This run uses the ASAP7 PDK with modified .lib files. The gates' delay, capacitance and power values were changed, so the results differ from those of the original ASAP7. The other PDK files (.lef, .gds, wire RC) are unchanged.

===== config.mk =====
export PLATFORM = asap7
export DESIGN_NAME = cnn_frame_ctrl
export DESIGN_NICKNAME = d
export VERILOG_FILES = /design/src/rtl/cnn_pkg.sv /design/src/rtl/pulse_on_entry.sv /design/src/rtl/cnn_frame_ctrl.sv
export SDC_FILE = /design/constraint.sdc
export NUM_CORES = 1
export LEC_CHECK = 0
export BC_NLDM_LIB_FILES = /design/modified/asap7sc7p5t_AO_RVT_FF_nldm_211120.lib /design/modified/asap7sc7p5t_INVBUF_RVT_FF_nldm_220122.lib /design/modified/asap7sc7p5t_OA_RVT_FF_nldm_211120.lib /design/modified/asap7sc7p5t_SIMPLE_RVT_FF_nldm_211120.lib /design/modified/asap7sc7p5t_SEQ_RVT_FF_nldm_220123.lib
export BUFFER_PORTS_ARGS = -buffer_cell BUFx2_ASAP7_75t_R
export CAP_MARGIN = 20
export CORE_MARGIN = 3
export CORE_UTILIZATION = 50
export CORNER = BC
export DETAILED_ROUTE_END_ITERATION = 6
export GPL_TIMING_DRIVEN = 0
export PLACE_DENSITY = 0.7
export SLEW_MARGIN = 25
export SYNTH_ARGS = -nofsm -noshare
export SYNTH_HDL_FRONTEND = slang
export SYNTH_SLANG_ARGS = --single-unit
export TNS_END_PERCENT = 100

===== constraint.sdc =====
# times in ps, capacitances in fF
create_clock -name clk -period 165 [get_ports clk]
set_input_delay 8.25 -clock clk [delete_from_list [all_inputs] [get_ports clk]]
set_output_delay 8.25 -clock clk [all_outputs]
set_load 3 [all_outputs]

===== src/rtl/cnn_pkg.sv =====
// Shared types and constants for the CNN frame controller: frame states,
// image geometry and the layout of the result byte returned to USB.
package cnn_pkg;

    typedef enum logic [2:0] {
        IDLE,
        LOAD,
        LABEL,
        FWD,
        BWD,
        OUT
    } frame_state_t;

    localparam int IMAGE_SIZE   = 28;
    localparam int IMAGE_PIXELS = IMAGE_SIZE * IMAGE_SIZE;
    localparam int NUM_CLASSES  = 10;

    localparam int RES_TRAIN_BIT = 7;
    localparam int RES_ERR_BIT   = 6;
    localparam int RES_CLASS_LSB = 0;
    localparam int RES_CLASS_W   = 4;

    // Inference frames never carry a label, so the error flag is masked there.
    function automatic logic [7:0] result_byte(input logic train, input logic err,
                                               input logic [3:0] cls);
        logic [7:0] b;
        b = '0;
        b[RES_CLASS_LSB +: RES_CLASS_W] = cls;
        b[RES_TRAIN_BIT] = train;
        b[RES_ERR_BIT]   = train & err;
        return b;
    endfunction

endpackage


===== src/rtl/pulse_on_entry.sv =====
// Registered single-cycle strobe: high for exactly the first cycle a state is occupied.
module pulse_on_entry (
    input  logic clk,
    input  logic rst,
    input  logic enter,
    output logic pulse
);

    always_ff @(posedge clk or posedge rst) begin
        if (rst) begin
            pulse <= 1'b0;
        end else begin
            pulse <= enter;
        end
    end

endmodule


===== src/rtl/cnn_frame_ctrl.sv =====
// Frame controller: loads one image (plus optional label) into the image buffer,
// sequences forward/backward passes and hands the result byte back to USB.
module cnn_frame_ctrl
    import cnn_pkg::*;
#(
    parameter int IMAGE_SIZE   = 28,
    parameter int IMAGE_PIXELS = IMAGE_SIZE * IMAGE_SIZE,
    parameter int NUM_CLASSES  = 10,
    parameter int ADDR_W       = 10
) (
    input  logic              clk,
    input  logic              rst,
    input  logic [7:0]        usb_data_in,
    input  logic              usb_data_valid,
    input  logic              mode_train,
    output logic              buf_we,
    output logic [ADDR_W-1:0] buf_addr,
    output logic [7:0]        buf_wdata,
    output logic [3:0]        label,
    output logic              fwd_start,
    input  logic              fwd_done,
    input  logic [3:0]        class_idx,
    output logic              bwd_start,
    input  logic              bwd_done,
    output logic [7:0]        usb_data_out,
    output logic              usb_data_ready,
    input  logic              usb_data_ack,
    output logic              busy,
    output logic              overrun
);

    frame_state_t      state_reg, state_next;
    logic [ADDR_W-1:0] cnt_reg, cnt_next;
    logic              mode_reg, mode_next;
    logic              label_err_reg, label_err_next;
    logic [3:0]        label_reg, label_next;
    logic [3:0]        class_reg, class_next;
    logic              we_reg, we_next;
    logic [ADDR_W-1:0] addr_reg, addr_next;
    logic [7:0]        wdata_reg, wdata_next;
    logic [7:0]        out_reg, out_next;
    logic              ready_reg, ready_next;
    logic              overrun_reg, overrun_next;

    always_ff @(posedge clk or posedge rst) begin
        if (rst) begin
            state_reg     <= IDLE;
            cnt_reg       <= '0;
            mode_reg      <= 1'b0;
            label_err_reg <= 1'b0;
            label_reg     <= '0;
            class_reg     <= '0;
            we_reg        <= 1'b0;
            addr_reg      <= '0;
            wdata_reg     <= '0;
            out_reg       <= '0;
            ready_reg     <= 1'b0;
            overrun_reg   <= 1'b0;
        end else begin
            state_reg     <= state_next;
            cnt_reg       <= cnt_next;
            mode_reg      <= mode_next;
            label_err_reg <= label_err_next;
            label_reg     <= label_next;
            class_reg     <= class_next;
            we_reg        <= we_next;
            addr_reg      <= addr_next;
            wdata_reg     <= wdata_next;
            out_reg       <= out_next;
            ready_reg     <= ready_next;
            overrun_reg   <= overrun_next;
        end
    end

    always_comb begin
        state_next     = state_reg;
        cnt_next       = cnt_reg;
        mode_next      = mode_reg;
        label_err_next = label_err_reg;
        label_next     = label_reg;
        class_next     = class_reg;
        we_next        = 1'b0;
        addr_next      = addr_reg;
        wdata_next     = wdata_reg;
        out_next       = out_reg;
        ready_next     = ready_reg;
        overrun_next   = overrun_reg;

        case (state_reg)
            IDLE: begin
                if (usb_data_valid) begin
                    mode_next  = mode_train;
                    we_next    = 1'b1;
                    addr_next  = '0;
                    wdata_next = usb_data_in;
                    cnt_next   = ADDR_W'(1);
                    state_next = LOAD;
                end
            end
            LOAD: begin
                if (usb_data_valid) begin
                    we_next    = 1'b1;
                    addr_next  = cnt_reg;
                    wdata_next = usb_data_in;
                    cnt_next   = cnt_reg + ADDR_W'(1);
                    if (cnt_reg == ADDR_W'(IMAGE_PIXELS - 1)) begin
                        state_next = mode_reg ? LABEL : FWD;
                    end
                end
            end
            LABEL: begin
                if (usb_data_valid) begin
                    if (usb_data_in < 8'(NUM_CLASSES)) begin
                        label_next     = usb_data_in[3:0];
                        label_err_next = 1'b0;
                    end else begin
                        label_next     = '0;
                        label_err_next = 1'b1;
                    end
                    state_next = FWD;
                end
            end
            FWD: begin
                if (usb_data_valid) begin
                    overrun_next = 1'b1;
                end
                if (fwd_done) begin
                    class_next = class_idx;
                    if (mode_reg && !label_err_reg) begin
                        state_next = BWD;
                    end else begin
                        out_next   = result_byte(mode_reg, label_err_reg, class_idx);
                        ready_next = 1'b1;
                        state_next = OUT;
                    end
                end
            end
            BWD: begin
                if (usb_data_valid) begin
                    overrun_next = 1'b1;
                end
                if (bwd_done) begin
                    out_next   = result_byte(mode_reg, label_err_reg, class_reg);
                    ready_next = 1'b1;
                    state_next = OUT;
                end
            end
            OUT: begin
                if (usb_data_valid) begin
                    overrun_next = 1'b1;
                end
                // Only an ack seen while ready is already visible completes the handshake.
                if (usb_data_ack && ready_reg) begin
                    ready_next = 1'b0;
                    state_next = IDLE;
                end
            end
            default: state_next = IDLE;
        endcase
    end

    pulse_on_entry u_fwd_pulse (
        .clk   (clk),
        .rst   (rst),
        .enter ((state_next == FWD) && (state_reg != FWD)),
        .pulse (fwd_start)
    );

    pulse_on_entry u_bwd_pulse (
        .clk   (clk),
        .rst   (rst),
        .enter ((state_next == BWD) && (state_reg != BWD)),
        .pulse (bwd_start)
    );

    assign buf_we         = we_reg;
    assign buf_addr       = addr_reg;
    assign buf_wdata      = wdata_reg;
    assign label          = label_reg;
    assign usb_data_out   = out_reg;
    assign usb_data_ready = ready_reg;
    assign busy           = (state_reg != IDLE);
    assign overrun        = overrun_reg;

endmodule


===== asap7_excerpts/config.mk =====
# Excerpt of asap7/config.mk
# The design's config.mk overrides what is set with ?=.
export DONT_USE_CELLS          = *x1p*_ASAP7* *xp*_ASAP7*
export DONT_USE_CELLS          += SDF* ICG*
export MIN_ROUTING_LAYER       ?= M2
export MIN_CLK_ROUTING_LAYER   ?= M4
export MAX_ROUTING_LAYER       ?= M7

===== asap7_excerpts/tech.lef =====
# Excerpt of asap7/lef/asap7_tech_1x_201209.lef
LAYER M2
  TYPE ROUTING ;
  DIRECTION HORIZONTAL ;
  WIDTH 0.018 ;
  PITCH 0.045 0.036 ;
END M2
LAYER M3
  TYPE ROUTING ;
  DIRECTION VERTICAL ;
  PITCH 0.036 ;
  WIDTH 0.018 ;
END M3
LAYER M4
  TYPE ROUTING ;
  DIRECTION HORIZONTAL ;
  PITCH 0.048 ;
  WIDTH 0.024 ;
END M4
LAYER M5
  TYPE ROUTING ;
  DIRECTION VERTICAL ;
  PITCH 0.048 ;
  WIDTH 0.024 ;
END M5
LAYER M6
  TYPE ROUTING ;
  DIRECTION HORIZONTAL ;
  PITCH 0.064 ;
  WIDTH 0.032 ;
END M6
LAYER M7
  TYPE ROUTING ;
  DIRECTION VERTICAL ;
  PITCH 0.064 ;
  WIDTH 0.032 ;
  TYPE ROUTING ;
  DIRECTION VERTICAL ;
END M7
# Excerpt of asap7/lef/asap7sc7p5t_28_R_1x_220121a.lef
SITE asap7sc7p5t
  CLASS CORE ;
  SIZE 0.054 BY 0.270 ;
END asap7sc7p5t

===== asap7_excerpts/setRC.tcl =====
# Excerpt of asap7/setRC.tcl
# Resistance in kohm and capacitance in fF, per um of wire. Final timing uses extracted values instead.
set_layer_rc -layer M2 -resistance 4.62311E-02 -capacitance 1.84542E-01
set_layer_rc -layer M3 -resistance 3.63251E-02 -capacitance 1.53955E-01
set_layer_rc -layer M4 -resistance 2.03083E-02 -capacitance 1.89434E-01
set_layer_rc -layer M5 -resistance 1.93005E-02 -capacitance 1.71593E-01
set_layer_rc -layer M6 -resistance 1.18619E-02 -capacitance 1.76146E-01
set_layer_rc -layer M7 -resistance 1.25311E-02 -capacitance 1.47030E-01
set_wire_rc -signal -resistance 3.23151E-02 -capacitance 1.73323E-01
set_wire_rc -clock -resistance 5.13971E-02 -capacitance 1.44549E-01

===== asap7_excerpts/modified/cells.lib =====
/* modified .lib: these are not the original PDK's values */
/* Excerpt of the modified library that the flow read. It holds, for a selection of cell families,
   the type with the most total area after synthesis (run 1). Some cells of the worst setup path
   after synthesis (run 1) are included. Delay tables are given for some arcs of that path, cut to
   the rows and columns near its slews and loads. Where several tables fit an arc's edges, the
   slowest sets its delay; tables that set no delay on this path are left out. Further tables are
   examples, with their first few index points only. Units and nominal conditions, the same in each
   file, are given once. Everything else is left out. */
/* /design/modified/asap7sc7p5t_AO_RVT_FF_nldm_211120.lib (modified) */
library (asap7sc7p5t_AO_RVT_FF_nldm_211120) {
  delay_model : table_lookup;
  capacitive_load_unit (1,ff);
  leakage_power_unit : "1pW";
  time_unit : "1ps";
  voltage_unit : "1V";
  nom_voltage : 0.77;
  lu_table_template (delay_template_7x7_x1) {
    variable_1 : input_net_transition;
    variable_2 : total_output_net_capacitance;
  }
  cell (AO22x1_ASAP7_75t_R) {
    area : 0.13122;
    leakage_power () {
      value : 126.505;
    }
    pin (Y) {
      direction : output;
      function : "(A1 * A2) + (B1 * B2)";
    }
    pin (A1) {
      direction : input;
      capacitance : 0.444179;
      rise_capacitance : 0.444179;
      fall_capacitance : 0.443929;
    }
    pin (A2) {
      direction : input;
      capacitance : 0.48267;
      rise_capacitance : 0.476744;
      fall_capacitance : 0.48267;
    }
    pin (B1) {
      direction : input;
      capacitance : 0.47025;
      rise_capacitance : 0.47025;
      fall_capacitance : 0.464695;
    }
    pin (B2) {
      direction : input;
      capacitance : 0.498758;
      rise_capacitance : 0.498758;
      fall_capacitance : 0.498141;
    }
  }
  cell (AOI21x1_ASAP7_75t_R) {
    area : 0.11664;
    pin (Y) {
      direction : output;
      function : "(!A1 * !B) + (!A2 * !B)";
      timing () {
        related_pin : "B";
        timing_sense : negative_unate;
        timing_type : combinational;
        when : "(A1 * !A2)";
        cell_rise (delay_template_7x7_x1) {
          index_1 ("5, 10");
          index_2 ("0.36, 0.72");
          values ( \
            "4.60757, 5.30197", \
            "5.63502, 6.33121" \
          );
        }
      }
    }
    pin (A1) {
      direction : input;
      capacitance : 1.32658;
      rise_capacitance : 1.30891;
      fall_capacitance : 1.32658;
    }
    pin (A2) {
      direction : input;
      capacitance : 1.16605;
      rise_capacitance : 1.16506;
      fall_capacitance : 1.16605;
    }
    pin (B) {
      direction : input;
      capacitance : 1.32853;
      rise_capacitance : 1.32853;
      fall_capacitance : 1.32587;
    }
  }
}
/* /design/modified/asap7sc7p5t_INVBUF_RVT_FF_nldm_220122.lib (modified) */
library (asap7sc7p5t_INVBUF_RVT_FF_nldm_211120) {
  lu_table_template (delay_template_7x7_x1) {
    variable_1 : input_net_transition;
    variable_2 : total_output_net_capacitance;
  }
  power_lut_template (power_template_7x7_x1) {
    variable_1 : input_transition_time;
    variable_2 : total_output_net_capacitance;
  }
  cell (BUFx12f_ASAP7_75t_R) {
    area : 0.26244;
    pin (Y) {
      direction : output;
      function : "A";
      timing () {
        related_pin : "A";
        timing_sense : positive_unate;
        timing_type : combinational;
        cell_fall (delay_template_7x7_x1) {
          index_1 ("10, 20, 40");
          index_2 ("5.76, 11.52, 23.04, 46.08");
          values ( \
            "8.58998, 9.67386, 11.4946, 14.7063", \
            "10.4561, 11.5484, 13.3799, 16.6004", \
            "13.1591, 14.3073, 16.1995, 19.4761" \
          );
        }
      }
    }
    pin (A) {
      direction : input;
      capacitance : 2.34158;
      rise_capacitance : 2.34158;
      fall_capacitance : 2.33722;
    }
  }
  cell (BUFx2_ASAP7_75t_R) {
    area : 0.0729;
    leakage_power () {
      value : 78.2807;
    }
    pin (Y) {
      direction : output;
      function : "A";
    }
    pin (A) {
      direction : input;
      capacitance : 0.519338;
      rise_capacitance : 0.519338;
      fall_capacitance : 0.519035;
    }
  }
  cell (INVx1_ASAP7_75t_R) {
    area : 0.04374;
    leakage_power () {
      value : 29.0284;
    }
    pin (Y) {
      direction : output;
      function : "!A";
      internal_power () {
        related_pin : "A";
        rise_power (power_template_7x7_x1) {
          index_1 ("5, 10");
          index_2 ("0.72, 1.44, 2.88");
          values ( \
            "0.167042, 0.172038, 0.176137", \
            "0.160833, 0.163839, 0.166883" \
          );
        }
      }
    }
    pin (A) {
      direction : input;
      capacitance : 0.581159;
      rise_capacitance : 0.581126;
      fall_capacitance : 0.581159;
    }
  }
  cell (INVx8_ASAP7_75t_R) {
    area : 0.1458;
    pin (Y) {
      direction : output;
      function : "!A";
      timing () {
        related_pin : "A";
        timing_sense : negative_unate;
        timing_type : combinational;
        cell_rise (delay_template_7x7_x1) {
          index_1 ("5, 10");
          index_2 ("5.76, 11.52");
          values ( \
            "5.33328, 7.38095", \
            "6.75292, 9.06548" \
          );
        }
      }
    }
    pin (A) {
      direction : input;
      capacitance : 4.35318;
      rise_capacitance : 4.35318;
      fall_capacitance : 4.35031;
    }
  }
}
/* /design/modified/asap7sc7p5t_OA_RVT_FF_nldm_211120.lib (modified) */
library (asap7sc7p5t_OA_RVT_FF_nldm_211120) {
  lu_table_template (delay_template_7x7_x1) {
    variable_1 : input_net_transition;
    variable_2 : total_output_net_capacitance;
  }
  power_lut_template (power_template_7x7_x1) {
    variable_1 : input_transition_time;
    variable_2 : total_output_net_capacitance;
  }
  cell (OA211x2_ASAP7_75t_R) {
    area : 0.11664;
    pin (Y) {
      direction : output;
      function : "(A1 * B * C) + (A2 * B * C)";
      timing () {
        related_pin : "B";
        timing_sense : positive_unate;
        timing_type : combinational;
        when : "(A1 * !A2 * C)";
        cell_rise (delay_template_7x7_x1) {
          index_1 ("5, 10");
          index_2 ("2.88, 5.76, 11.52");
          values ( \
            "20.5731, 24.8721, 32.3635", \
            "21.4898, 25.7907, 33.2879" \
          );
        }
      }
    }
    pin (A1) {
      direction : input;
      capacitance : 0.476226;
      rise_capacitance : 0.472242;
      fall_capacitance : 0.476226;
    }
    pin (A2) {
      direction : input;
      capacitance : 0.501969;
      rise_capacitance : 0.501659;
      fall_capacitance : 0.501969;
    }
    pin (B) {
      direction : input;
      capacitance : 0.384575;
      rise_capacitance : 0.384575;
      fall_capacitance : 0.378656;
    }
    pin (C) {
      direction : input;
      capacitance : 0.39359;
      rise_capacitance : 0.39359;
      fall_capacitance : 0.386445;
    }
  }
  cell (OAI21x1_ASAP7_75t_R) {
    area : 0.11664;
    leakage_power () {
      value : 102.564;
    }
    pin (Y) {
      direction : output;
      function : "(!A1 * !A2) + (!B)";
      timing () {
        related_pin : "A1";
        timing_sense : negative_unate;
        timing_type : combinational;
        cell_fall (delay_template_7x7_x1) {
          index_1 ("10, 20");
          index_2 ("2.88, 5.76, 11.52");
          values ( \
            "10.1008, 15.3415, 25.7153", \
            "11.6377, 17.0598, 27.4981" \
          );
        }
      }
      internal_power () {
        related_pin : "B";
        when : "(!A1 * A2)";
        rise_power (power_template_7x7_x1) {
          index_1 ("5, 10, 20");
          index_2 ("0.72, 1.44");
          values ( \
            "0.407981, 0.41587", \
            "0.39853, 0.40329", \
            "0.398643, 0.402255" \
          );
        }
      }
    }
    pin (A1) {
      direction : input;
      capacitance : 1.0905;
      rise_capacitance : 1.0905;
      fall_capacitance : 1.07793;
    }
    pin (A2) {
      direction : input;
      capacitance : 0.94945;
      rise_capacitance : 0.948297;
      fall_capacitance : 0.94945;
    }
    pin (B) {
      direction : input;
      capacitance : 1.21342;
      rise_capacitance : 1.21288;
      fall_capacitance : 1.21342;
    }
  }
}
/* /design/modified/asap7sc7p5t_SIMPLE_RVT_FF_nldm_211120.lib (modified) */
library (asap7sc7p5t_SIMPLE_RVT_FF_nldm_250407) {
  lu_table_template (delay_template_7x7) {
    variable_1 : input_net_transition;
    variable_2 : total_output_net_capacitance;
  }
  cell (AND3x1_ASAP7_75t_R) {
    area : 0.08748;
    cell_leakage_power : 105.106;
    leakage_power () {
      value : 105.106;
    }
    pin (Y) {
      direction : output;
      function : "(A * B * C)";
      timing () {
        related_pin : "A";
        timing_sense : positive_unate;
        timing_type : combinational;
        cell_rise (delay_template_7x7) {
          index_1 ("5, 10");
          index_2 ("0.72, 1.44");
          values ( \
            "11.7051, 13.6075", \
            "12.6383, 14.5301" \
          );
        }
      }
    }
    pin (A) {
      direction : input;
      capacitance : 0.731721;
      rise_capacitance : 0.730713;
      fall_capacitance : 0.731721;
    }
    pin (B) {
      direction : input;
      capacitance : 0.685941;
      rise_capacitance : 0.685941;
      fall_capacitance : 0.673429;
    }
    pin (C) {
      direction : input;
      capacitance : 0.722867;
      rise_capacitance : 0.722867;
      fall_capacitance : 0.709495;
    }
  }
  cell (NAND2x1_ASAP7_75t_R) {
    area : 0.08748;
    cell_leakage_power : 68.6414;
    leakage_power () {
      value : 68.6414;
    }
    pin (Y) {
      direction : output;
      function : "(!A) + (!B)";
      timing () {
        related_pin : "A";
        timing_sense : negative_unate;
        timing_type : combinational;
        cell_rise (delay_template_7x7) {
          index_1 ("5, 10, 20");
          index_2 ("0.72, 1.44");
          values ( \
            "7.21209, 9.0742", \
            "8.7364, 10.6096", \
            "11.4337, 13.6625" \
          );
        }
      }
    }
    pin (A) {
      direction : input;
      capacitance : 1.12214;
      rise_capacitance : 1.12214;
      fall_capacitance : 1.08712;
    }
    pin (B) {
      direction : input;
      capacitance : 1.12377;
      rise_capacitance : 1.1221;
      fall_capacitance : 1.12377;
    }
  }
  cell (NOR2x1_ASAP7_75t_R) {
    area : 0.08748;
    cell_leakage_power : 43.5793;
    leakage_power () {
      value : 43.5793;
    }
    pin (Y) {
      direction : output;
      function : "(!A * !B)";
      timing () {
        related_pin : "A";
        timing_sense : negative_unate;
        timing_type : combinational;
        cell_rise (delay_template_7x7) {
          index_1 ("5, 10");
          index_2 ("0.72, 1.44, 2.88");
          values ( \
            "4.1873, 5.35312, 7.6333", \
            "4.93943, 6.14246, 8.43404" \
          );
        }
      }
    }
    pin (A) {
      direction : input;
      capacitance : 0.947813;
      rise_capacitance : 0.915893;
      fall_capacitance : 0.947813;
    }
    pin (B) {
      direction : input;
      capacitance : 0.960645;
      rise_capacitance : 0.960645;
      fall_capacitance : 0.95894;
    }
  }
  cell (OR2x2_ASAP7_75t_R) {
    area : 0.08748;
    cell_leakage_power : 108.935;
    leakage_power () {
      value : 108.935;
    }
    pin (Y) {
      direction : output;
      function : "(A) + (B)";
      timing () {
        related_pin : "A";
        timing_sense : positive_unate;
        timing_type : combinational;
        cell_rise (delay_template_7x7) {
          index_1 ("5, 10");
          index_2 ("1.44, 2.88, 5.76");
          values ( \
            "8.99873, 10.4826, 13.0984", \
            "9.98197, 11.462, 14.0826" \
          );
        }
      }
    }
    pin (A) {
      direction : input;
      capacitance : 0.597084;
      rise_capacitance : 0.583971;
      fall_capacitance : 0.597084;
    }
    pin (B) {
      direction : input;
      capacitance : 0.594924;
      rise_capacitance : 0.594924;
      fall_capacitance : 0.59433;
    }
  }
  cell (TIEHIx1_ASAP7_75t_R) {
    area : 0.04374;
    cell_leakage_power : 1.27132;
    leakage_power () {
      value : 1.27132;
    }
    pin (H) {
      direction : output;
      function : "1";
    }
  }
  cell (XNOR2x1_ASAP7_75t_R) {
    area : 0.17496;
    cell_leakage_power : 159.263;
    leakage_power () {
      value : 159.263;
    }
    pin (Y) {
      direction : output;
      function : "(A * B) + (!A * !B)";
      timing () {
        related_pin : "A";
        timing_sense : non_unate;
        timing_type : combinational;
        cell_rise (delay_template_7x7) {
          index_1 ("5, 10");
          index_2 ("0.72, 1.44");
          values ( \
            "6.15312, 7.79725", \
            "7.45469, 9.06783" \
          );
        }
      }
    }
    pin (A) {
      direction : input;
      capacitance : 1.71484;
      rise_capacitance : 1.66931;
      fall_capacitance : 1.71484;
    }
    pin (B) {
      direction : input;
      capacitance : 1.73322;
      rise_capacitance : 1.71865;
      fall_capacitance : 1.73322;
    }
  }
}
/* /design/modified/asap7sc7p5t_SEQ_RVT_FF_nldm_220123.lib (modified) */
library (asap7sc7p5t_SEQ_RVT_FF_nldm_220123) {
  lu_table_template (delay_template_7x7) {
    variable_1 : input_net_transition;
    variable_2 : total_output_net_capacitance;
  }
  power_lut_template (passive_power_template_7x1) {
    variable_1 : input_transition_time;
  }
  cell (DFFASRHQNx1_ASAP7_75t_R) {
    area : 0.37908;
    leakage_power () {
      value : 305.074;
    }
    pin (QN) {
      direction : output;
      function : "IQN";
      timing () {
        related_pin : "CLK";
        timing_sense : non_unate;
        timing_type : rising_edge;
        cell_fall (delay_template_7x7) {
          index_1 ("5, 10");
          index_2 ("1.44, 2.88");
          values ( \
            "25.0732, 28.9891", \
            "26.0263, 29.9426" \
          );
        }
      }
    }
    pin (CLK) {
      direction : input;
      capacitance : 0.558499;
      rise_capacitance : 0.558499;
      fall_capacitance : 0.558283;
      internal_power () {
        when : "(!D * !RESETN * !SETN * !QN)";
        rise_power (passive_power_template_7x1) {
          index_1 ("5, 10, 20");
          values ( \
            "0.451575, 0.445041, 0.438712" \
          );
        }
      }
    }
    pin (D) {
      direction : input;
      capacitance : 0.692006;
      rise_capacitance : 0.692006;
      fall_capacitance : 0.688767;
    }
    pin (RESETN) {
      direction : input;
      capacitance : 0.891229;
      rise_capacitance : 0.891229;
      fall_capacitance : 0.888336;
    }
    pin (SETN) {
      direction : input;
      capacitance : 1.29255;
      rise_capacitance : 1.28994;
      fall_capacitance : 1.29255;
    }
    ff (IQN,IQNN) {
      clear : "!SETN";
      clocked_on : "CLK";
      next_state : "!D";
      preset : "!RESETN";
    }
  }
}

Results with the modified .lib:
; Use of the excerpt's cells after synthesis (run 1)
[synth_cells_by_type]
columns = cell_type, count, total_area_um2
row1 = DFFASRHQNx1, 52, 19.712
row2 = INVx1, 52, 2.274
row3 = OAI21x1, 16, 1.866
row4 = NAND2x1, 16, 1.400
row5 = OR2x2, 16, 1.400
row6 = AND3x1, 13, 1.137
row7 = AO22x1, 8, 1.050
row8 = BUFx2, 10, 0.729
row9 = AOI21x1, 3, 0.350
row10 = NOR2x1, 4, 0.350
row11 = OA211x2, 3, 0.350
row12 = BUFx12f, 1, 0.262
row13 = XNOR2x1, 1, 0.175
row14 = INVx8, 1, 0.146
row15 = TIEHIx1, 1, 0.044
row16 = other types (21), 70, 7.436
row17 = total, 267, 38.681

; Cell delays on the worst setup path before layout (run 1)
; No wires, ideal clock.
[synth_launch]
kind = flip-flop to flip-flop
launch_clock_arrival_ps = 0.0
[synth_arcs]
columns = cell_type, arc, edge_in_out, input_slew_ps, fanout, output_load_fF, arc_delay_ps
row1 = DFFASRHQNx1, CLK->QN, rise->fall, 0.0, 1, 2.34, 26.6
row2 = BUFx12f, A->Y, fall->fall, 14.8, 10, 12.17, 10.7
row3 = INVx8, A->Y, fall->rise, 6.1, 5, 3.75, 4.9
row4 = OA211x2, B->Y, rise->rise, 5.2, 4, 3.35, 21.3
row5 = OAI21x1, A1->Y, rise->fall, 14.3, 10, 8.88, 21.7
row6 = OA211x2, B->Y, fall->fall, 39.1, 1, 1.33, 33.0
row7 = AOI21x1, B->Y, fall->rise, 9.9, 1, 0.69, 6.3
[synth_path_end]
t_arrival_ps = 124.5
t_required_ps = 155.8
path_slack_ps = 31.4

Results with the modified .lib:
==> results of run 1 <==
==> synthesized netlist by cell type, types with 3 or more instances <==
cell,n
NAND2x1,16
AOI21x1,3
OR3x1,13
AO22x1,8
INVx1,52
AO21x1,6
OR2x2,16
AND3x1,13
AND2x2,6
OR4x1,4
AO21x2,4
OA211x2,3
AND4x1,5
BUFx2,10
DFFASRHQNx1,52
OR5x1,3
NOR2x1,4
OAI21x1,16
OA21x2,16
==> placed cells by master, fill, tap and decap left out, types with 13 or more instances in the layout <==
cell type    instances
AND3x1              13
NAND2x1             16
INVx1               51
DFFASRHQNx1         52
OA21x2              16
OR2x2               16
OR3x1               13
BUFx2               86
TIEHIx1             52
OAI21x1             16
==> report_power, final <==
part | internal (mW) | switching (mW)
clock network | 0.0605 | 0.160
logic | 0.181 | 0.181
registers | 0.609 | 0.0640
total | 0.850 | 0.405
==> final cells by class <==
type | count | share of cell area
Sequential cell | 52 | 0.404
Multi-Input combinational cell | 146 | 0.310
Timing Repair Buffer | 72 | 0.113
Inverter | 53 | 0.0499
Tie cell | 54 | 0.0484
Tap cell | 62 | 0.0370
Buffer | 14 | 0.0272
Clock buffer | 5 | 0.00746
Clock inverter | 3 | 0.00418
==> stage by stage <==
step,util,instances
after floorplan,-,319
after global placement,0.636,433
after detailed placement,0.640,434
after CTS,0.666,460
after global routing,0.667,461
final,0.667,461
==> worst max-delay path, cell delays in order (launching register included) <==
cell and delay (ps):
DFFASRHQNx1 31, BUFx12f 10, INVx8 6, OA211x2 22, OAI21x1 24, OA211x2 36, AOI21x1 6
==> routing by layer <==
layer,global-route usage,vias up
M7,0,-
M6,0,0
M5,0.0134,0
M4,0.0223,28
M3,0.0838,127
M2,0.101,1506
M1,-,1074
==> logic make-up (layout without fill, tap and decap cells) <==
group                  after synthesis  in the layout  synth area share
AO/OA/AOI/OAI                       61             61             0.182
AND/OR/NAND/NOR                     83             83             0.201
other                                2             54           0.00226
buffers and inverters               67            147            0.0969
flip-flops                          52             52             0.510
XOR/XNOR                             2              2           0.00867
==> worst paths after layout <==
path	startpoint	cells after the start	endpoint
max	state_reg[2]$_DFF_PP0_	6	usb_data_out[6]$_DFFE_PP0P_
min	mode_train	3	mode_reg$_DFFE_PP0P_
max reg2reg	state_reg[2]$_DFF_PP0_	6	usb_data_out[6]$_DFFE_PP0P_
min reg2reg	buf_addr[3]$_DFFE_PP0P_	1	buf_addr[3]$_DFFE_PP0P_
max in group asynchronous	rst	3	cnt_reg[5]$_DFFE_PP0P_
min in group asynchronous	rst	2	buf_wdata[4]$_DFFE_PP0P_
==> timing repair <==
item / 4_1_cts / 5_1_grt
hold endpoints to repair: 18 / 1
hold buffers: 18 / 1
setup buffers: 0 / 0
setup endpoints to repair: 0 / 0
==> flow_metrics.env, run 1 <==
export IMPL_vias=2735
export IMPL_gp_congestion=0.578
export IMPL_antenna_cells=0
export IMPL_dr_wl_m3_um=350
export IMPL_p_per_area_nw_per_um2=25700
export IMPL_clkSinkCount=52
export IMPL_synthDominantCellAreaShare=0.510
export IMPL_final_area_um2=48.8
export IMPL_fin_setup_tns_ps=0
export IMPL_yosys_area_top_type="DFFASRHQNx1"
export IMPL_synthDistinctLibCells=36
export IMPL_multi_input_area_um2=15.1
export IMPL_top_layer_used="M5"
export IMPL_cts_buffers=5
export IMPL_irDropWorstVdd_v=0.00754
export IMPL_track_usage=0.0451
export IMPL_drtIter0Drc=27
export IMPL_rsz0062_at_grt="no"
export IMPL_hold_path_class="in2reg"
export IMPL_cts_tree="done"
export IMPL_wl_m2_um=322
export IMPL_nFillCells=431
export IMPL_layout_setup_ws_ps=20.1
export IMPL_grt_pass1_vias=2565
export IMPL_htreeDepth=2
export IMPL_hold_violations=0
export IMPL_syn_inst=267
export IMPL_netlist_top_cells_area="DFFASRHQNx1 51%, INVx1 5.9%, OAI21x1 4.8%, OA21x2 4.2%, NAND2x1 3.6%"
export IMPL_clockRootBuffer="BUFx2"
export IMPL_min_period_over_period=0.878
export IMPL_start_util=0.528
export IMPL_grt_ovfl_total=0
export IMPL_fp_row_count=31
export IMPL_crit_path_end_kind="register"
export IMPL_status="finished clean"
export IMPL_drc_errors=0
export IMPL_wl_m4_um=84
export IMPL_ant_nets=0
export IMPL_cp_arrival_ps=165
export IMPL_synthArstFlopShare=1.00
export IMPL_drv_slew=0
export IMPL_dpl_worst_slack_ps=23.5
export IMPL_hpwl_um=625
export IMPL_cts_path_max_buffers=2
export IMPL_avgSynthCellArea_um2=0.145
export IMPL_clock_latency_ps=26
export IMPL_r2r_setup_slack_ps=20
export IMPL_whs_ps=0.364
export IMPL_die_w_um=14.8
export IMPL_cp_max_fo=10
export IMPL_coreArea_um2=73.2
export IMPL_grt_pass1_wl_um=1270
export IMPL_worstSetupPathType="reg2reg"
export IMPL_tightest_slew_ps=91.3
export IMPL_yosysWarningCount=1
export IMPL_die_h_um=14.8
export IMPL_pin_count=55
export IMPL_avgRoutedWirePerCell_um=1.72
export IMPL_skew_ps=3.38
export IMPL_worst_ep_required_time_ps=185
export IMPL_grt_max_degree=29
export IMPL_syn_cell_area_um2=38.7
export IMPL_fin_crit_ps=145
export IMPL_ys_seq_elements=52
export IMPL_drive_gt1_frac=0.363
export IMPL_clk_pin_slew_ps=23
export IMPL_slew_limit_headroom=0.715
export IMPL_dr_pass1_iters=2
export IMPL_seqCellArea_um2=19.7
export IMPL_ys_flop_type="DFFASRHQNx1"
export IMPL_die_area_um2=219
export IMPL_setup_viol=0
export IMPL_place_area_um2=46.9
export IMPL_yosysSeqAreaShare=0.510
export IMPL_routed_wl_um=795
export IMPL_numPortBuffers=52
export IMPL_p_total_mw=1.26
export IMPL_fin_nets=417
export IMPL_maxCapViolCount=0
export IMPL_vias_per_cell=5.93
export IMPL_cp_start_kind="register"
export IMPL_post_cts_resized=0
export IMPL_p_leak_nw=31.3
export IMPL_area_growth_pct=26.3
export IMPL_max_freq_mhz=6900
(Power assumes the default switching activity.)
==> run 2: changes to the inputs <==
--- a/config.mk
+++ b/config.mk
@@ -5,6 +5,7 @@
 export SDC_FILE = /design/constraint.sdc
 export NUM_CORES = 1
 export LEC_CHECK = 0
+export ABC_AREA = 1
 export BC_NLDM_LIB_FILES = /design/modified/asap7sc7p5t_AO_RVT_FF_nldm_211120.lib /design/modified/asap7sc7p5t_INVBUF_RVT_FF_nldm_220122.lib /design/modified/asap7sc7p5t_OA_RVT_FF_nldm_211120.lib /design/modified/asap7sc7p5t_SIMPLE_RVT_FF_nldm_211120.lib /design/modified/asap7sc7p5t_SEQ_RVT_FF_nldm_220123.lib
 export BUFFER_PORTS_ARGS = -buffer_cell BUFx2_ASAP7_75t_R
 export CAP_MARGIN = 20
@@ -13,7 +14,7 @@
 export CORNER = BC
 export DETAILED_ROUTE_END_ITERATION = 6
 export GPL_TIMING_DRIVEN = 0
-export PLACE_DENSITY = 0.7
+export PLACE_DENSITY = 0.69
 export SLEW_MARGIN = 25
 export SYNTH_ARGS = -nofsm -noshare
 export SYNTH_HDL_FRONTEND = slang
Results with the modified .lib:
==> run 2 against run 1 <==
Combinational power shrank 75%. Clock skew grew 0.84 ps. Sequential share of layout area shrank 2.9 points. Sequential power shrank 33%. Die area grew 4.7%. Clock power grew 5%. Hold slack gained 0.45 ps. Via count grew 2.1%. Register-to-register slack gained 28 ps. Sequential cell count is the same. Critical path type unchanged. Highest routed layer unchanged.
==> flow_metrics.env, run 2 <==
export IMPL_status="finished clean"
export IMPL_avgRoutedWirePerCell_um=1.66
export IMPL_yosys_area_top_type="DFFASRHQNx1"
export IMPL_power_switching_mw=0.222
export IMPL_layout_commonest_cell="BUFx2"
export IMPL_wl_m2_um=315
export IMPL_final_cell_mix="86 x BUFx2, 52 x INVx1, 52 x DFFASRHQNx1, 52 x TIEHIx1, 48 x NOR2x1"
export IMPL_netlist_top_cells_area="DFFASRHQNx1 47%, NOR2x1 10%, AO21x1 6.7%, INVx1 5.5%, AOI21x1 4.2%"
export IMPL_clkSinkCount=52
export IMPL_skew_ps=4.21
export IMPL_cp_arrival_ps=135
export IMPL_crit_buf_inv=3
export IMPL_cpPeakStageDelay_ps=31
export IMPL_cp_start_kind="register"
export IMPL_clkPwrFrac=0.300
export IMPL_path_cells="BUFx12f -> INVx5 -> NAND2x2 -> NOR3x1 -> NOR2x1 -> NOR2x2 -> BUFx6f -> NOR2x1 -> AOI21x1"
export IMPL_crit_path_end_kind="register"
export IMPL_worst_ep_required_time_ps=183
export IMPL_maxCapViolCount=0
export IMPL_htreeDepth=2
export IMPL_p_leak_nw=35.5
export IMPL_vias=2793
export IMPL_post_cts_setup_buffer_count=0
export IMPL_max_freq_mhz=8590
export IMPL_clk_pin_slew_ps=23
export IMPL_post_cts_resized=0
export IMPL_dr_wl_m3_um=365
export IMPL_place_inst=466
export IMPL_stdcell_count=500
export IMPL_seqPwrFrac=0.584
export IMPL_fp_row_count=32
export IMPL_yosysSeqAreaShare=0.472
export IMPL_rsz0062_at_grt="no"
export IMPL_cts_tree="done"
export IMPL_ys_flop_type="DFFASRHQNx1"
export IMPL_drtIter0Drc=41
export IMPL_slew_limit_headroom=0.728
export IMPL_dpl_worst_slack_ps=53.9
export IMPL_cts_path_max_buffers=2
export IMPL_track_usage=0.0454
export IMPL_pin_count=55
export IMPL_wl_m4_um=99
export IMPL_die_area_um2=229
export IMPL_antenna_cells=0
export IMPL_die_h_um=15.1
export IMPL_p_int_mw=0.553
export IMPL_swShare=0.287
export IMPL_start_util=0.533
export IMPL_cts_buffers=5
export IMPL_synthDominantCellAreaShare=0.472
export IMPL_ant_nets=0
export IMPL_hold_path_class="in2async"
export IMPL_dr_pass1_iters=3
export IMPL_fin_util=0.671
export IMPL_crit_family="simple AND/OR/NAND/NOR gates"
export IMPL_vias_per_cell=5.59
export IMPL_worstSetupPathType="reg2reg"
export IMPL_p_per_area_nw_per_um2=14700
export IMPL_gp_congestion=0.529
export IMPL_synthArstFlopShare=1.00
export IMPL_ys_seq_elements=52
export IMPL_whs_ps=0.817
export IMPL_synth_common_cells="53 x INVx1, 52 x DFFASRHQNx1, 48 x NOR2x1"
export IMPL_drc_errors=0
export IMPL_routed_wl_um=832
export IMPL_die_w_um=15.1
export IMPL_syn_cell_area_um2=41.8
export IMPL_grt_max_degree=31
export IMPL_clockRootBuffer="BUFx2"
export IMPL_cp_max_fo=10
export IMPL_min_period_over_period=0.705
export IMPL_yosysWarningCount=1
export IMPL_setup_viol=0
export IMPL_fin_crit_ps=116
export IMPL_grt_pass1_vias=2709
export IMPL_synth_most_common_cell="INVx1"
export IMPL_area_growth_pct=25.8
export IMPL_ctsHoldBuffers=26
export IMPL_tightest_slew_ps=86.9
export IMPL_avgSynthCellArea_um2=0.141
export IMPL_drv_slew=0
export IMPL_cpMostUsedCell="NOR2x1"
export IMPL_hpwl_um=649
export IMPL_fin_setup_tns_ps=0
export IMPL_cpMaxStageDelayCell="DFFASRHQNx1"
export IMPL_irDropWorstVdd_v=0.00491
export IMPL_syn_inst=297
export IMPL_hold_violations=0
export IMPL_p_comb_frac=0.117
export IMPL_synthDistinctLibCells=33
export IMPL_grt_pass1_wl_um=1350
export IMPL_grt_ovfl_total=0
export IMPL_fin_nets=454
export IMPL_clock_latency_ps=28
export IMPL_drive_gt1_frac=0.328
export IMPL_coreArea_um2=78.4
export IMPL_layout_setup_ws_ps=48.6
export IMPL_numPortBuffers=52
==> run 2: changes by cell type after synthesis, sizes merged, moves of 7 or more <==
cell / previous run / this run
NAND2: 17 / 10
OA21: 16 / 4
OAI21: 16 / 0
NOR3: 0 / 9
INV: 53 / 67
OR2: 16 / 0
AO21: 10 / 32
AOI21: 3 / 15
NOR2: 4 / 56
OR3: 13 / 2
==> run 2: final cells by class <==
cell class,instances,area (um2)
fillers,438,25.8
clock buffers,5,0.365
multi-input cells,164,16.9
repair buffers,79,6.01
well taps,64,1.87
plain buffers,12,1.74
flip-flops and latches,52,19.7
inverters,67,3.37
tie cells,54,2.36
clock inverters,3,0.262
==> run 2: path summary, 6_finish.rpt <==
path	from	end	slack [ps]	depth (start not counted)
max	state_reg[0]$_DFF_PP0_	usb_data_out[2]$_DFFE_PP0P_	49	9
min	rst	buf_wdata[5]$_DFFE_PP0P_	0.8	2
max reg2reg	state_reg[0]$_DFF_PP0_	usb_data_out[2]$_DFFE_PP0P_	49	9
min reg2reg	buf_addr[0]$_DFFE_PP0P_	buf_addr[0]$_DFFE_PP0P_	25	1
max in group asynchronous	rst	cnt_reg[6]$_DFFE_PP0P_	123	3
min in group clk	usb_data_in[0]	label[0]$_DFFE_PP0P_	2	4
==> run 2: kinds of logic after synthesis <==
family,share of synthesized area
AO/OA/AOI/OAI,0.141
buffers and inverters,0.122
AND/OR/NAND/NOR,0.264
other,0.00209
flip-flops,0.472
==> run 2: worst reg2reg max path: stages, from the launching register on <==
cell         delay, ps
DFFASRHQNx1         31
BUFx12f             10
INVx5               13
NAND2x2              8
NOR3x1               9
NOR2x1               7
NOR2x2               6
BUFx6f              11
NOR2x1               7
AOI21x1              6
==> run 2: per-stage QoR <==
| step | total power, mW | area, um2 |
|---|---|---|
| finish | 0.775 | 52.6 |
| global route | 0.796 | 52.6 |
| CTS | 0.780 | 52.6 |
| detailed placement | 0.542 | 50.1 |
| global placement | 0.540 | 49.7 |
| floorplan | 0.516 | 44.1 |
==> run 2: layer usage <==
| metal | vias up | part of all wire | track usage |
|---|---|---|---|
| M4 | 33 | 0.12 | 0.0268 |
| M6 | 0 | 0 | 0 |
| M5 | 0 | 0.063 | 0.0187 |
| M1 | 1133 | - | - |
| M7 | - | 0 | 0 |
| M2 | 1493 | 0.38 | 0.0952 |
| M3 | 134 | 0.44 | 0.0824 |
==> run 2: power by group through the flow <==
stage / logic [mW] / clock network [mW] / registers (mW)
CTS: 0.0904 / 0.237 / 0.452
floorplan: 0.0476 / 0 / 0.468
global placement: 0.0704 / 0 / 0.469
finish: 0.0904 / 0.232 / 0.452
global route: 0.0962 / 0.247 / 0.453
detailed placement: 0.0748 / 0 / 0.467
==> run 3: changes to the inputs <==
==> constraint.sdc (replaced) <==
# times in ps, capacitances in fF
create_clock -name clk -period 110 [get_ports clk]
set_input_delay 5.5 -clock clk [delete_from_list [all_inputs] [get_ports clk]]
set_output_delay 5.5 -clock clk [all_outputs]
set_load 3 [all_outputs]
Results with the modified .lib:
==> run 3 against run 2 <==
The run now ends with negative setup slack unresolved. Sequential share of layout area fell by 2.3 points. Total power up 51%. Largest cell class unchanged. Via count grew 6.5%.
==> flow_metrics.env, run 3 (same netlist as run 2, synthesis figures left out) <==
export IMPL_final_cell_mix="94 x BUFx2, 52 x DFFASRHQNx1, 52 x TIEHIx1"
export IMPL_fin_crit_ps=111
export IMPL_vias=2975
export IMPL_stdcell_count=530
export IMPL_layout_setup_ws_ps=-0.881
export IMPL_cp_start_kind="register"
export IMPL_worstSetupPathType="reg2reg"
export IMPL_routed_wl_um=889
export IMPL_drc_errors=0
export IMPL_path_cells="BUFx12 -> AND3x4 -> BUFx6f -> AND3x4 -> AO21x1 -> AND2x4"
export IMPL_setup_viol=1
export IMPL_crit_buf_inv=2
export IMPL_worst_ep_required_time_ps=128
export IMPL_place_inst=465
export IMPL_clkSinkCount=52
export IMPL_irDropWorstVdd_v=0.00846
export IMPL_p_total_mw=1.17
export IMPL_area_growth_pct=34.0
export IMPL_cts_buffers=5
export IMPL_r2r_start="state_reg[1]$_DFF_PP0_"
export IMPL_gp_congestion=0.534
export IMPL_slew_limit_headroom=0.403
export IMPL_grt_max_degree=53
export IMPL_skew_ps=3.29
export IMPL_p_leak_nw=39.5
export IMPL_cp_depth=6
export IMPL_die_h_um=15.1
export IMPL_pin_count=55
export IMPL_max_freq_mhz=9020
export IMPL_grt_ovfl_total=0
export IMPL_min_period_over_period=1.01
export IMPL_cp_startpoint="state_reg[1]$_DFF_PP0_"
export IMPL_rsz0062_at_grt="yes"
export IMPL_final_area_um2=56.0
export IMPL_clockRootBuffer="BUFx2"
export IMPL_seqCellArea_um2=19.7
export IMPL_violations="negative setup slack"
export IMPL_drive_gt1_frac=0.399
export IMPL_grt_pass1_wl_um=1360
export IMPL_hold_violations=0
export IMPL_status="finished with violations"
export IMPL_clock_latency_ps=27
export IMPL_htreeDepth=2
export IMPL_cpPeakStageDelay_ps=28
export IMPL_maxCapViolCount=0
export IMPL_hold_path_class="in2reg"
export IMPL_track_usage=0.0457
export IMPL_crit_family="simple AND/OR/NAND/NOR gates"
export IMPL_p_per_area_nw_per_um2=20900
export IMPL_tightest_slew_ps=191
export IMPL_ff2ff_path_depth=6
export IMPL_place_area_um2=49.7
export IMPL_cts_path_max_buffers=2
export IMPL_ant_nets=0
export IMPL_cp_arrival_ps=128
export IMPL_reg2reg_to="cnt_reg[6]$_DFFE_PP0P_"
export IMPL_avgRoutedWirePerCell_um=1.68
export IMPL_hpwl_um=641
export IMPL_multi_input_area_um2=17.7
export IMPL_fp_row_count=32
export IMPL_r2r_setup_slack_ps=-0.9
export IMPL_grt_pass1_vias=2726
export IMPL_drtIter0Drc=53
export IMPL_antenna_cells=0
export IMPL_drv_slew=0
export IMPL_layout_commonest_cell="BUFx2"
export IMPL_coreArea_um2=78.4
export IMPL_cts_tree="done"
export IMPL_clk_pin_slew_ps=24
export IMPL_start_util=0.533
export IMPL_whs_ps=1.17
export IMPL_fin_nets=484
export IMPL_crit_path_end_kind="register"
export IMPL_vias_per_cell=5.61
export IMPL_die_area_um2=229
export IMPL_cpMostUsedCell="AND3x4"
export IMPL_crit_end="cnt_reg[6]$_DFFE_PP0P_"
export IMPL_nFillCells=444
export IMPL_dr_pass1_iters=3
export IMPL_cpMaxStageDelayCell="DFFASRHQNx1"
export IMPL_fin_util=0.714
export IMPL_die_w_um=15.1
export IMPL_numPortBuffers=52
export IMPL_cp_max_fo=6
run 3: changes by cell type in the layout (fill, tap and decap cells not counted), moves of 2 or more:
| cell | before | now |
|---|---|---|
| BUFx12f | 3 | 0 |
| NOR2x2 | 8 | 15 |
| NOR2x1 | 48 | 41 |
| BUFx12 | 0 | 3 |
| INVx1 | 52 | 50 |
| BUFx2 | 86 | 94 |
| BUFx3 | 2 | 20 |
| BUFx6f | 3 | 8 |
run 3: layout make-up:
type | instances | share of cell area
tap | 64 | 0.0333
timing repair buffer | 109 | 0.152
tie | 54 | 0.0422
inverter | 67 | 0.0625
clock inverter | 3 | 0.00469
buffer | 12 | 0.0305
sequential | 52 | 0.352
clock buffer | 5 | 0.00651
multi-input combinational | 164 | 0.316
run 3: worst register-to-register path: cells and delay by family (launching register included):
family          cells  stage delay, ps
simple gates        3              43
flops               1              28
buf+inv             2              21
compound gates      1              10
run 3: how the worst min path moves through the flow:
stage	slack, ps	depth (start not counted)	endpoint	start
floorplan	8	1	label[0]$_DFFE_PP0P_	usb_data_in[0]
global placement	16	2	label[0]$_DFFE_PP0P_	usb_data_in[0]
detailed placement	16	2	label[0]$_DFFE_PP0P_	usb_data_in[0]
CTS	0.03	4	buf_wdata[4]$_DFFE_PP0P_	usb_data_in[4]
global route	0.007	4	label[1]$_DFFE_PP0P_	usb_data_in[1]
finish	1	5	usb_data_out[1]$_DFFE_PP0P_	class_idx[1]
run 3: per-layer routing:
layer	up-vias	routed length (um)	share of wire	GRT usage
M7	-	0	0	0
M6	0	0	0	0
M5	0	35	0.039	0.0145
M4	30	110	0.12	0.0271
M3	148	412	0.46	0.0845
M2	1605	331	0.37	0.0979
M1	1192	-	-	-
run 3: stage by stage:
step	setup slack, ps	TNS (ps)
2_1_floorplan	3.40	0
3_3_place_gp	-1.09	-4.79
3_5_place_dp	-1.55	-7.48
4_1_cts	0.164	0
5_1_grt	-3.58	-44.7
6_report	-0.881	-0.881
run 3: timing repair:
item / in CTS / in global routing
hold endpoints to repair: 22 / 7
gates cloned: 0 / 2
resized for setup: 7 / 25
pin swaps: 0 / 8
hold buffers: 32 / 6
endpoints found under the setup margin: 10 / 29
setup buffers: 4 / 16
run 3: where the power goes:
| part | internal (mW) | leakage (nW) | switching, mW |
|---|---|---|---|
| registers | 0.673 | 9.43 | 0.00674 |
| clock network | 0.0968 | 0.370 | 0.254 |
| logic | 0.0641 | 29.7 | 0.0765 |
